===== src/rtl/instruction_fetch.sv =====
// IF stage: holds the PC, fetches over a req/ack handshake and loads the IF/ID register.
// Define IF_PERF_CNT_EN to add the perf_fetched/perf_stall counter outputs.
module instruction_fetch #(
  parameter logic [31:0] RESET_PC  = 32'h0000_0000,
  parameter logic [31:0] NOP_INSTR = 32'h0000_0000
) (
  input  logic        clk,
  input  logic        rst_n,
  output logic        imem_req,
  output logic [31:0] imem_addr,
  input  logic        imem_ack,
  input  logic [31:0] imem_rdata,
  input  logic        stall,
  input  logic        branch_taken,
  input  logic [31:0] branch_target,
  output logic [31:0] if_id_instruc,
  output logic [31:0] if_id_pc_plus4,
  output logic        if_id_valid
`ifdef IF_PERF_CNT_EN
  ,
  output logic [31:0] perf_fetched,
  output logic [31:0] perf_stall
`endif
);

  typedef enum logic [1:0] {FETCH, HOLD, DRAIN} state_t;

  state_t      state_q, state_d;
  logic [31:0] pc_q, pc_d;
  logic [31:0] redir_q, redir_d;
  logic [31:0] hold_q, hold_d;
  logic [31:0] instr_q, instr_d;
  logic [31:0] pc4_q, pc4_d;
  logic        valid_q, valid_d;
  logic        load_en;

  logic [31:0] pc_plus4;
  logic [31:0] target;
  logic        unused_tgt_bits;

  assign pc_plus4        = pc_q + 32'd4;
  assign target          = {branch_target[31:2], 2'b00};
  assign unused_tgt_bits = &{1'b0, branch_target[1:0]};

  // In DRAIN the PC still holds the address of the outstanding request.
  assign imem_req       = rst_n && (state_q != HOLD);
  assign imem_addr      = pc_q;
  assign if_id_instruc  = instr_q;
  assign if_id_pc_plus4 = pc4_q;
  assign if_id_valid    = valid_q;

  always_comb begin
    state_d = state_q;
    pc_d    = pc_q;
    redir_d = redir_q;
    hold_d  = hold_q;
    instr_d = instr_q;
    pc4_d   = pc4_q;
    valid_d = valid_q;
    load_en = 1'b0;

    if (!stall) begin
      valid_d = 1'b0;
      instr_d = NOP_INSTR;
    end

    unique case (state_q)
      FETCH: begin
        if (branch_taken) begin
          if (imem_ack) begin
            pc_d = target;
          end else begin
            redir_d = target;
            state_d = DRAIN;
          end
        end else if (imem_ack) begin
          pc_d = pc_plus4;
          if (!stall) begin
            instr_d = imem_rdata;
            pc4_d   = pc_plus4;
            valid_d = 1'b1;
            load_en = 1'b1;
          end else begin
            hold_d  = imem_rdata;
            state_d = HOLD;
          end
        end
      end
      HOLD: begin
        if (branch_taken) begin
          pc_d    = target;
          state_d = FETCH;
        end else if (!stall) begin
          instr_d = hold_q;
          pc4_d   = pc_q;
          valid_d = 1'b1;
          load_en = 1'b1;
          state_d = FETCH;
        end
      end
      DRAIN: begin
        if (branch_taken) redir_d = target;
        if (imem_ack) begin
          pc_d    = branch_taken ? target : redir_q;
          state_d = FETCH;
        end
      end
      default: state_d = FETCH;
    endcase

    // A redirect flushes IF/ID and the hold buffer regardless of stall.
    if (branch_taken) begin
      valid_d = 1'b0;
      instr_d = NOP_INSTR;
      hold_d  = NOP_INSTR;
      load_en = 1'b0;
    end
  end

  always_ff @(posedge clk or negedge rst_n) begin
    if (!rst_n) begin
      state_q <= FETCH;
      pc_q    <= RESET_PC;
      redir_q <= RESET_PC;
      hold_q  <= NOP_INSTR;
      instr_q <= NOP_INSTR;
      pc4_q   <= 32'd0;
      valid_q <= 1'b0;
    end else begin
      state_q <= state_d;
      pc_q    <= pc_d;
      redir_q <= redir_d;
      hold_q  <= hold_d;
      instr_q <= instr_d;
      pc4_q   <= pc4_d;
      valid_q <= valid_d;
    end
  end

`ifdef IF_PERF_CNT_EN
  logic [31:0] perf_fetched_q, perf_fetched_d;
  logic [31:0] perf_stall_q, perf_stall_d;

  always_comb begin
    perf_fetched_d = perf_fetched_q + {31'd0, load_en};
    perf_stall_d   = perf_stall_q + {31'd0, stall};
  end

  always_ff @(posedge clk or negedge rst_n) begin
    if (!rst_n) begin
      perf_fetched_q <= 32'd0;
      perf_stall_q   <= 32'd0;
    end else begin
      perf_fetched_q <= perf_fetched_d;
      perf_stall_q   <= perf_stall_d;
    end
  end

  assign perf_fetched = perf_fetched_q;
  assign perf_stall   = perf_stall_q;
`else
  logic unused_load_en;
  assign unused_load_en = load_en;
`endif

endmodule


===== config.mk =====
export PLATFORM = asap7
export DESIGN_NAME = instruction_fetch
export DESIGN_NICKNAME = d
export VERILOG_FILES = /design/src/rtl/instruction_fetch.sv
export SDC_FILE = /design/constraint.sdc
export NUM_CORES = 1
export LEC_CHECK = 0
export BUFFER_PORTS_ARGS = -buffer_cell BUFx2_ASAP7_75t_R
export CORE_UTILIZATION = 25
export CORNER = BC
export CTS_CLUSTER_DIAMETER = 8
export DETAILED_ROUTE_END_ITERATION = 8
export SYNTH_ARGS = -nofsm -noshare
export SYNTH_HDL_FRONTEND = slang
export SYNTH_SLANG_ARGS = --single-unit

===== constraint.sdc =====
# times in ps, capacitances in fF
create_clock -name clk -period 270 [get_ports clk]
set_input_delay 54 -clock clk [delete_from_list [all_inputs] [get_ports clk]]
set_output_delay 54 -clock clk [all_outputs]
set_load 1 [all_outputs]

==> metrics, run 1 <==
Final TNS setup 0 ps; DRT Pass-1 Iters 6; CTS root buf BUFx8; Syn Inst Count 914; Min-Delay Endpoint hold_q[20]$_DFFE_PN0P_; Seq/Total Area, Yosys 0.476; Critical Path Sink Type output pin; count of final setup violators 0; M4 wire length 323 um; CP arrival 210 ps; syn avg cell area 0.142 um^2; CTS tree done; vias per cell 6.97; Critical Path Fanout Max 21; worst-margin pin slew 184 ps; ys async rst share 1.00; register bit count reported by yosys 163; Fin. Hold Viols 0; final core utilization 0.311; Longest Clk Path Bufs 2; Yosys cell types 36; largest net degree at the start of global routing 115; DRT M2 WL 1360 um; RSZ-0062 raised after global routing false; hpwl dp 2540 um; fmax 3.79 GHz; Max Cap Violations 0; clock insertion delay at the later pin of the skew report 61 ps; status completed; clock skew 5.70 ps; DR WL/cell 2.45 um; crit start category flop; Register-to-Register Path Depth 7; H-tree Lvls 4; Peak VDD IR 0.00603 V; Final Max Slew Viols 0; die height 24.8 um; DRC viols 0; Crit Path Class reg2out; Overflow after GRT 0; Reg-to-Reg End imem_addr[19]$_DFFE_PN0P_; share of cells above drive strength 1 0.291; Initial Utilization 0.252; vias in the first global route 8939; Worst-path clk slew 13 ps; first-pass GRT wire length 5190 um; Detail Route M3 WL 1560 um; Most used DFF post-synth DFFASRHQNx1; crit path cell chain BUFx6f, NAND2x1, BUFx4f, AND2x2, BUFx2; Synth Cell Area 130 um^2; Relative slew margins 0.426; hold path startpoint imem_rdata[20]; top-area cell type share of the netlist area 0.476; Worst EP required 216 ps; hold path depth 2; period utilization 0.977; # diodes 0; dpl cell area 153 um^2; CP max-delay cell DFFASRHQNx1; via count 9869; total CTS buffers 17; Syn-to-layout area delta 23.3%; Iter 0 DRT Violations 228; antenna violation net count after detailed routing 0; Net count, final 1304; setup slack, reg-to-reg 13 ps; Ports 167; final standard cell area without fillers 160 um^2; port buffer count 164; Leak 74.6 nW; clock sinks 163; cell area power density 17700 nW/um^2; Worst R2R Start imem_addr[6]$_DFFE_PN0P_; row count 84; final worst path period need 264 ps; Total Routing Usage GR 0.0681; core area 516 um^2; Yosys Warn Count 1; die width 24.8 um; GPL Wtd Cong 0.570; Post-CTS Hold Fix Bufs 0; Critical Path Max Stage Delay 45 ps; final WL 3470 um; main area contributors after synthesis DFFASRHQNx1, AO21x1, INVx1, OAI22x1, BUFx2; post-synth top area cell DFFASRHQNx1; worst min path class in2reg; area of the die 615 um^2
-- repair_timing --
item	in CTS	in global routing
setup buffers	0	0
gates resized for setup	4	1
pin swaps	0	0
setup endpoints to repair	1	1
hold endpoints to repair	0	0
-- cell families (layout without fill, tap and decap cells) --
| kind of cell | count (synthesis) | after routing | share of synthesized area |
|---|---|---|---|
| AO/OA/AOI/OAI | 314 | 314 | 0.275 |
| buffers and inverters | 226 | 397 | 0.0919 |
| AND/OR/NAND/NOR | 191 | 191 | 0.133 |
| flip-flops | 163 | 163 | 0.476 |
| XOR/XNOR | 19 | 19 | 0.0237 |
| other | 1 | 163 | 0.000337 |
-- through the flow --
step                total power (W)  hold slack, ps  setup slack, ps  cells
floorplan                   0.00151            36.9             12.8   1076
global placement            0.00176            38.2             21.2   1384
detailed placement          0.00177            38.6             18.1   1384
CTS                         0.00285            2.57            0.926   1415
global route                0.00293            1.13            0.148   1415
finish                      0.00283            4.59             6.16   1415
-- state kept, by name, indices dropped and copies added, names as in the netlist --
signal / cells
redir_q: 32
if_id_valid: 1
if_id_pc_plus4: 32
state_q: 2
imem_addr: 32
if_id_instruc: 32
hold_q: 32
-- synthesized netlist by cell type, types with 18 or more instances --
master,n
AND2x2,33
OAI22x1,33
NOR2x1,41
INVx1,161
AND3x1,25
DFFASRHQNx1,163
OR4x1,18
OR3x1,24
OAI21x1,27
NAND2x1,28
AO21x1,117
AO22x1,33
OA21x2,38
BUFx2,62
AO221x1,26
-- routing by layer --
layer / global-route usage / share of wire / vias to the layer above
M7: 0 / 0 / -
M6: 0 / 0 / 0
M5: 0.0303 / 0.063 / 2
M4: 0.0218 / 0.093 / 166
M3: 0.125 / 0.45 / 601
M2: 0.159 / 0.39 / 5515
M1: - / - / 3585
-- layout by cell type (no fill, tap or decap), types with 4 or more instances in the layout --
cell	netlist	routed
NOR2x1	41	41
OAI21x1	27	27
TIEHIx1	1	163
AOI22x1	9	9
OA21x2	38	38
INVx1	161	160
BUFx6f	2	11
BUFx16f	0	16
OR2x2	12	12
AO21x1	117	117
NAND2x1	28	28
AO22x1	33	33
BUFx3	1	30
OR5x1	4	4
OR3x1	24	24
AO221x1	26	26
OAI22x1	33	33
OR4x1	18	18
BUFx2	62	164
XNOR2x2	16	16
OA211x2	13	13
DFFASRHQNx1	163	163
AND3x1	25	25
INVx5	0	4
AND2x2	33	33
OA22x2	10	10
-- worst max path at each step --
stage / slack [ps] / start / end / depth (start not counted)
2_1_floorplan: 13 / imem_addr[3]$_DFFE_PN0P_ / imem_addr[29]$_DFFE_PN0P_ / 8
3_3_place_gp: 21 / imem_addr[5]$_DFFE_PN0P_ / imem_addr[19]$_DFFE_PN0P_ / 7
3_5_place_dp: 18 / imem_addr[5]$_DFFE_PN0P_ / imem_addr[19]$_DFFE_PN0P_ / 7
4_1_cts: 0.9 / state_q[1]$_DFFE_PN0P_ / imem_req / 5
5_1_grt: 0.1 / state_q[1]$_DFFE_PN0P_ / imem_req / 5
6_report: 6 / state_q[1]$_DFFE_PN0P_ / imem_req / 5
-- report_power, final --
group	internal, W	switching, W	total, W
registers	0.000864	0.0000942	0.000959
clock network	0.000658	0.000420	0.00108
logic	0.000390	0.000403	0.000793
-- cell type report --
type / instances / area (um^2)
well taps: 168 / 4.90
inverters: 161 / 7.06
clock inverters: 10 / 0.889
clock buffers: 21 / 6.02
multi-input cells: 524 / 56.1
fillers: 2348 / 355
flip-flops and latches: 163 / 61.8
repair buffers: 205 / 16.2
tie cells: 163 / 7.13
-- worst max-delay path, delay by kind of cell, from the launching register on --
kind                   cells  cell delay (ps)
DFF                        1               45
buffers and inverters      3               62
and+or+nand+nor            2               37
Power figures use the tool's default switching activity.
==> run 2, diff against run 1 <==
RECOVER_POWER = 25   (was not set)
==> run 2 against run 1 <==
  * Final area barely moved
  * Register-to-register slack barely moved
  * Total power did not move
  * Clock power barely moved
  * Critical path depth did not move
  * The flow now finishes with violations (max-capacitance violations, max-slew violations)
  * Core utilization barely moved
  * Wire length barely moved
  * Critical path type unchanged
==> metrics, run 2 (synthesis results as in run 1) <==
status complete, but fails checks; failing checks max-capacitance violations, max-slew violations; vias in the first global route 8939 (unchanged); DRT Pass-1 Iters 4 (-2); hpwl dp 2540 um (unchanged); Crit Path Class reg2out; Iter 0 DRT Violations 248 (+8.8%); core area 516 um^2 (unchanged); Fin. Hold Viols 0 (unchanged); Final TNS setup 0 ps (unchanged); most frequent cells in the layout BUFx2, DFFASRHQNx1, TIEHIx1, INVx1, AO21x1; via count 9802 (-0.68%); vias per cell 6.93 (-0.68%); Worst EP required 216 ps (about the same); worst min path class in2reg; Total Routing Usage GR 0.0681 (unchanged); most common cell after layout, fill and taps aside BUFx2; crit start category flop; CTS root buf BUFx8; RSZ-0062 raised after global routing false; Critical Path Sink Type output pin; setup slack, reg-to-reg 13 ps (about the same); clock sinks 163 (unchanged); row count 84 (unchanged); period utilization 0.974 (-0.00279); Max Cap Violations 1 (+1); GPL Wtd Cong 0.570 (unchanged); total power 0.00283 W (unchanged); Syn-to-layout area delta 23.2% (about the same); worst-margin pin slew 393 ps (+210 ps); area of the die 615 um^2 (unchanged); antenna violation net count after detailed routing 0 (unchanged); total CTS buffers 17 (unchanged); internal power 0.00191 W (about the same); Net count, final 1304 (unchanged); final worst path period need 263 ps (-0.754 ps); die width 24.8 um (unchanged); hold path depth 2 (unchanged); Register-to-Register Path Depth 7 (unchanged); Ports 167 (unchanged); Leak 74.5 nW (-0.17%); number of setup buffers added after CTS 0 (unchanged); share of cells above drive strength 1 0.291 (unchanged); Worst-path clk slew 13 ps (about the same); fmax 3.80 GHz (+0.29%); CP arrival 209 ps (about the same); first-pass GRT wire length 5190 um (unchanged); Final Max Slew Viols 115 (+115); DR WL/cell 2.45 um (about the same); Relative slew margins -0.228 (-0.655); port buffer count 164 (unchanged); clock skew 5.59 ps (-0.109 ps); clock insertion delay at the later pin of the skew report 61 ps (about the same); fillers 2350 (+0.085%); H-tree Lvls 4 (unchanged); cell area power density 17700 nW/um^2 (about the same); final WL 3470 um (about the same); Initial Utilization 0.252 (unchanged); fraction of power spent switching nets 0.324 (about the same); Clock Power Share 0.381 (about the same); CTS tree done; Longest Clk Path Bufs 2 (unchanged); largest net degree at the start of global routing 115 (unchanged); Peak VDD IR 0.00603 V (about the same); Overflow after GRT 0 (unchanged); # diodes 0 (unchanged); Comb pwr share 0.280 (about the same); DRC viols 0 (unchanged); die height 24.8 um (unchanged); final hold slack 4.71 ps (+0.126 ps); Reg power frac 0.339 (about the same); NetSw 0.000917 W (about the same); count of final setup violators 0 (unchanged); Critical Path Fanout Max 21 (unchanged)
## run 2: cell count changes in the layout (fill, tap and decap cells not counted)
cell / delta
BUFx3: -2
BUFx6f: -1
BUFx2: +3
## run 2: layout make-up
type	count	area (um^2)	share of cell area
clock buffers	21	6.02	0.0376
clock inverters	10	0.889	0.00556
inverters	161	7.06	0.0441
multi-input cells	524	56.1	0.351
flip-flops and latches	163	61.8	0.386
well taps	168	4.90	0.0306
tie cells	163	7.13	0.0446
repair buffers	205	16.1	0.101
## run 2: per-stage QoR
step	setup WS, ps	util	std cells	cell area [um^2]
6_report	6.91	0.310	1415	160
5_1_grt	0.148	0.310	1415	160
3_5_place_dp	18.1	0.297	1384	153
4_1_cts	0.926	0.310	1415	160
2_1_floorplan	12.8	-	1076	137
3_3_place_gp	21.2	0.297	1384	153
## run 2: final timing paths
| check | end | startpoint |
|---|---|---|
| min reg2reg | if_id_pc_plus4[5]$_DFFE_PN0P_ | if_id_pc_plus4[5]$_DFFE_PN0P_ |
| max | imem_req | state_q[1]$_DFFE_PN0P_ |
| max in group asynchronous | hold_q[7]$_DFFE_PN0P_ | rst_n |
| min | hold_q[20]$_DFFE_PN0P_ | imem_rdata[20] |
| max reg2reg | imem_addr[19]$_DFFE_PN0P_ | imem_addr[6]$_DFFE_PN0P_ |
| min in group asynchronous | redir_q[20]$_DFFE_PN0P_ | rst_n |
## run 2: critical path, stage by stage (launching register included)
cell and delay (ps):
DFFASRHQNx1 45, BUFx6f 25, NAND2x1 18, BUFx4f 24, AND2x2 18, BUFx2 15
## run 2: power groups by stage
stage / registers (W) / clock network (W) / logic [W]
floorplan: 0.000965 / 0 / 0.000550
global placement: 0.000970 / 0 / 0.000794
detailed placement: 0.000972 / 0 / 0.000797
CTS: 0.000958 / 0.00110 / 0.000800
global route: 0.000968 / 0.00112 / 0.000835
finish: 0.000960 / 0.00108 / 0.000792
## run 2: what timing repair did
action / CTS / global route
hold buffers: 0 / 0
hold endpoints to repair: 0 / 0
setup endpoints to repair: 1 / 1
resized for setup: 4 / 1
## run 2: metal layers
layer	global-route usage	up-vias	wire length (um)
M7	0	-	0
M5	0.0303	2	216
M6	0	0	0
M1	-	3585	-
M3	0.125	582	1570
M2	0.159	5467	1350
M4	0.0218	166	329
==> run 3, diff against run 2 <==
MAX_ROUTING_LAYER = M5   (was not set)
==> run 3 against run 2 <==
  * The run still ends with max-capacitance violations, max-slew violations unresolved
  * Core utilization barely moved
  * Hold slack improved by 0.79 ps
  * Global-route usage rose by 2.0 points
  * Critical path type unchanged
  * Critical endpoint unchanged
==> metrics, run 3 (synthesis results as in run 1) <==
clock sinks 163 (unchanged); CP arrival 206 ps (-3 ps); area of the die 615 um^2 (unchanged); DR WL/cell 2.44 um (-0.32%); RSZ-0062 raised after global routing false; hpwl dp 2540 um (-0.20%); Comb pwr share 0.284 (+0.004); final WL 3460 um (-0.32%); CTS tree done; # diodes 0 (unchanged); crit path cell chain BUFx6f, NAND2x1, BUFx5, AND2x2, BUFx2; core area 516 um^2 (unchanged); Peak VDD IR 0.00604 V (+0.12%); clock insertion delay at the later pin of the skew report 62 ps (about the same); fillers 2388 (+1.6%); GPL Wtd Cong 0.635 (+11%); final standard cell area without fillers 160 um^2 (-0.11%); Total Routing Usage GR 0.0882 (+0.0201); Worst EP required 216 ps (about the same); Critical Path Fanout Max 15 (-29%); Initial Utilization 0.252 (unchanged); most frequent cells in the layout BUFx2, DFFASRHQNx1, TIEHIx1, INVx1, AO21x1; CTS root buf BUFx8; count of final setup violators 0 (unchanged); NetSw 0.000913 W (-0.40%); Final TNS setup 0 ps (unchanged); area occupied by registers 61.8 um^2 (unchanged); Reg power frac 0.343 (+0.004); vias per cell 6.94 (+0.18%); vias in the first global route 8859 (-0.89%); pre-CTS setup slack 16.6 ps (-1.48 ps); die width 24.8 um (unchanged); Overflow after GRT 0 (unchanged); worst min path class in2reg; row count 84 (unchanged); total CTS buffers 17 (unchanged); via count 9820 (+0.18%); antenna violation net count after detailed routing 0 (unchanged); Post-CTS Hold Fix Bufs 0 (unchanged); Crit Path Class reg2out; H-tree Lvls 4 (unchanged); Fin. Hold Viols 0 (unchanged); CP max-delay cell DFFASRHQNx1; Relative slew margins -0.168 (+0.0608); Net count, final 1305 (+0.077%); crit start category flop; cell area power density 17500 nW/um^2 (-0.99%); die height 24.8 um (unchanged); Leak 74.3 nW (-0.20%); final worst path period need 260 ps (-3.23 ps); port buffer count 164 (unchanged); period utilization 0.962 (-0.0120); first-pass GRT wire length 5190 um (about the same); dpl cell area 153 um^2 (unchanged); Critical Path Sink Type output pin; Syn-to-layout area delta 23.1%; status complete, but fails checks; Iter 0 DRT Violations 316 (+27%); DRC viols 0 (unchanged); Ports 167 (unchanged); Worst-path clk slew 12 ps (about the same); worst-margin pin slew 374 ps (-19.5 ps); Clock Power Share 0.373 (-0.008); largest net degree at the start of global routing 115 (unchanged); multi-input logic area 56.1 um^2 (unchanged); DRT Pass-1 Iters 4 (unchanged); Longest Clk Path Bufs 2 (unchanged); fraction of power spent switching nets 0.326 (+0.00228); Max Cap Violations 1 (unchanged); internal power 0.00189 W (-1.4%); Final WS setup 10.1 ps (+3.23 ps); Final Max Slew Viols 115 (unchanged); most common cell after layout, fill and taps aside BUFx2; fmax 3.85 GHz (+1.2%); share of cells above drive strength 1 0.291 (unchanged); failing checks max-capacitance violations, max-slew violations; Critical Path Max Stage Delay 49 ps (+4 ps); clock skew 5.11 ps (-0.479 ps)
==> run 3: cell count changes in the layout (fill, tap and decap cells not counted) <==
cell	before	now
BUFx5	0	1
BUFx4f	1	0
BUFx12	2	1
INVx5	4	3
INVx3	3	4
INVx4	3	4
==> run 3: per-stage QoR <==
stage	power, W	instances	utilization	hold WS [ps]
6_report	0.00280	1415	0.310	5.50
2_1_floorplan	0.00151	1076	-	36.9
3_3_place_gp	0.00176	1384	0.297	38.2
5_1_grt	0.00290	1415	0.310	2.20
4_1_cts	0.00282	1414	0.310	2.76
3_5_place_dp	0.00177	1384	0.297	38.9
==> run 3: power groups by stage <==
stage          Clock, W  Sequential (W)  Combinational, W
5_1_grt         0.00109        0.000968          0.000836
3_5_place_dp          0        0.000972          0.000796
4_1_cts         0.00106        0.000958          0.000800
6_report        0.00104        0.000960          0.000795
2_1_floorplan         0        0.000965          0.000550
3_3_place_gp          0        0.000970          0.000794
==> run 3: worst max-delay path: cells and delay by family, from the launching register on <==
kind                   cells  cell delay (ps)
and+or+nand+nor            2               32
DFF                        1               49
buffers and inverters      3               62
==> run 3: final timing paths <==
| kind | startpoint | to | slack [ps] | cells after the start |
|---|---|---|---|---|
| setup / recovery | state_q[1]$_DFFE_PN0P_ | imem_req | 10 | 5 |
| hold / removal | imem_rdata[21] | hold_q[21]$_DFFE_PN0P_ | 6 | 2 |
| setup reg to reg | imem_addr[5]$_DFFE_PN0P_ | imem_addr[19]$_DFFE_PN0P_ | 12 | 7 |
| hold reg to reg | if_id_pc_plus4[5]$_DFFE_PN0P_ | if_id_pc_plus4[5]$_DFFE_PN0P_ | 39 | 1 |
| max in group asynchronous | rst_n | if_id_instruc[23]$_DFF_PN0_ | 103 | 2 |
| min in group asynchronous | rst_n | redir_q[27]$_DFFE_PN0P_ | 34 | 2 |
==> run 3: final cells by class <==
| class | instances | area share |
|---|---|---|
| clock inverter | 11 | 0.00593 |
| tie | 163 | 0.0446 |
| inverter | 161 | 0.0441 |
| sequential | 163 | 0.387 |
| clock buffer | 19 | 0.0358 |
| timing repair buffer | 206 | 0.101 |
| multi-input combinational | 524 | 0.351 |
| tap | 168 | 0.0306 |
==> run 3: what timing repair did <==
item | in CTS | in global routing
endpoints found under the setup margin | 1 | 1
resized for setup | 5 | 1
setup buffers | 0 | 0
hold endpoints to repair | 0 | 0
cloned | 0 | 1
==> run 3: per-layer routing <==
| layer | track usage | up-vias | part of all wire | routed length [um] |
|---|---|---|---|---|
| M4 | 0.0214 | 158 | 0.087 | 301 |
| M6 | - | 0 | 0 | 0 |
| M5 | 0.0234 | 0 | 0.045 | 156 |
| M2 | 0.160 | 5514 | 0.39 | 1360 |
| M7 | - | - | 0 | 0 |
| M3 | 0.128 | 562 | 0.47 | 1640 |
| M1 | - | 3586 | - | - |
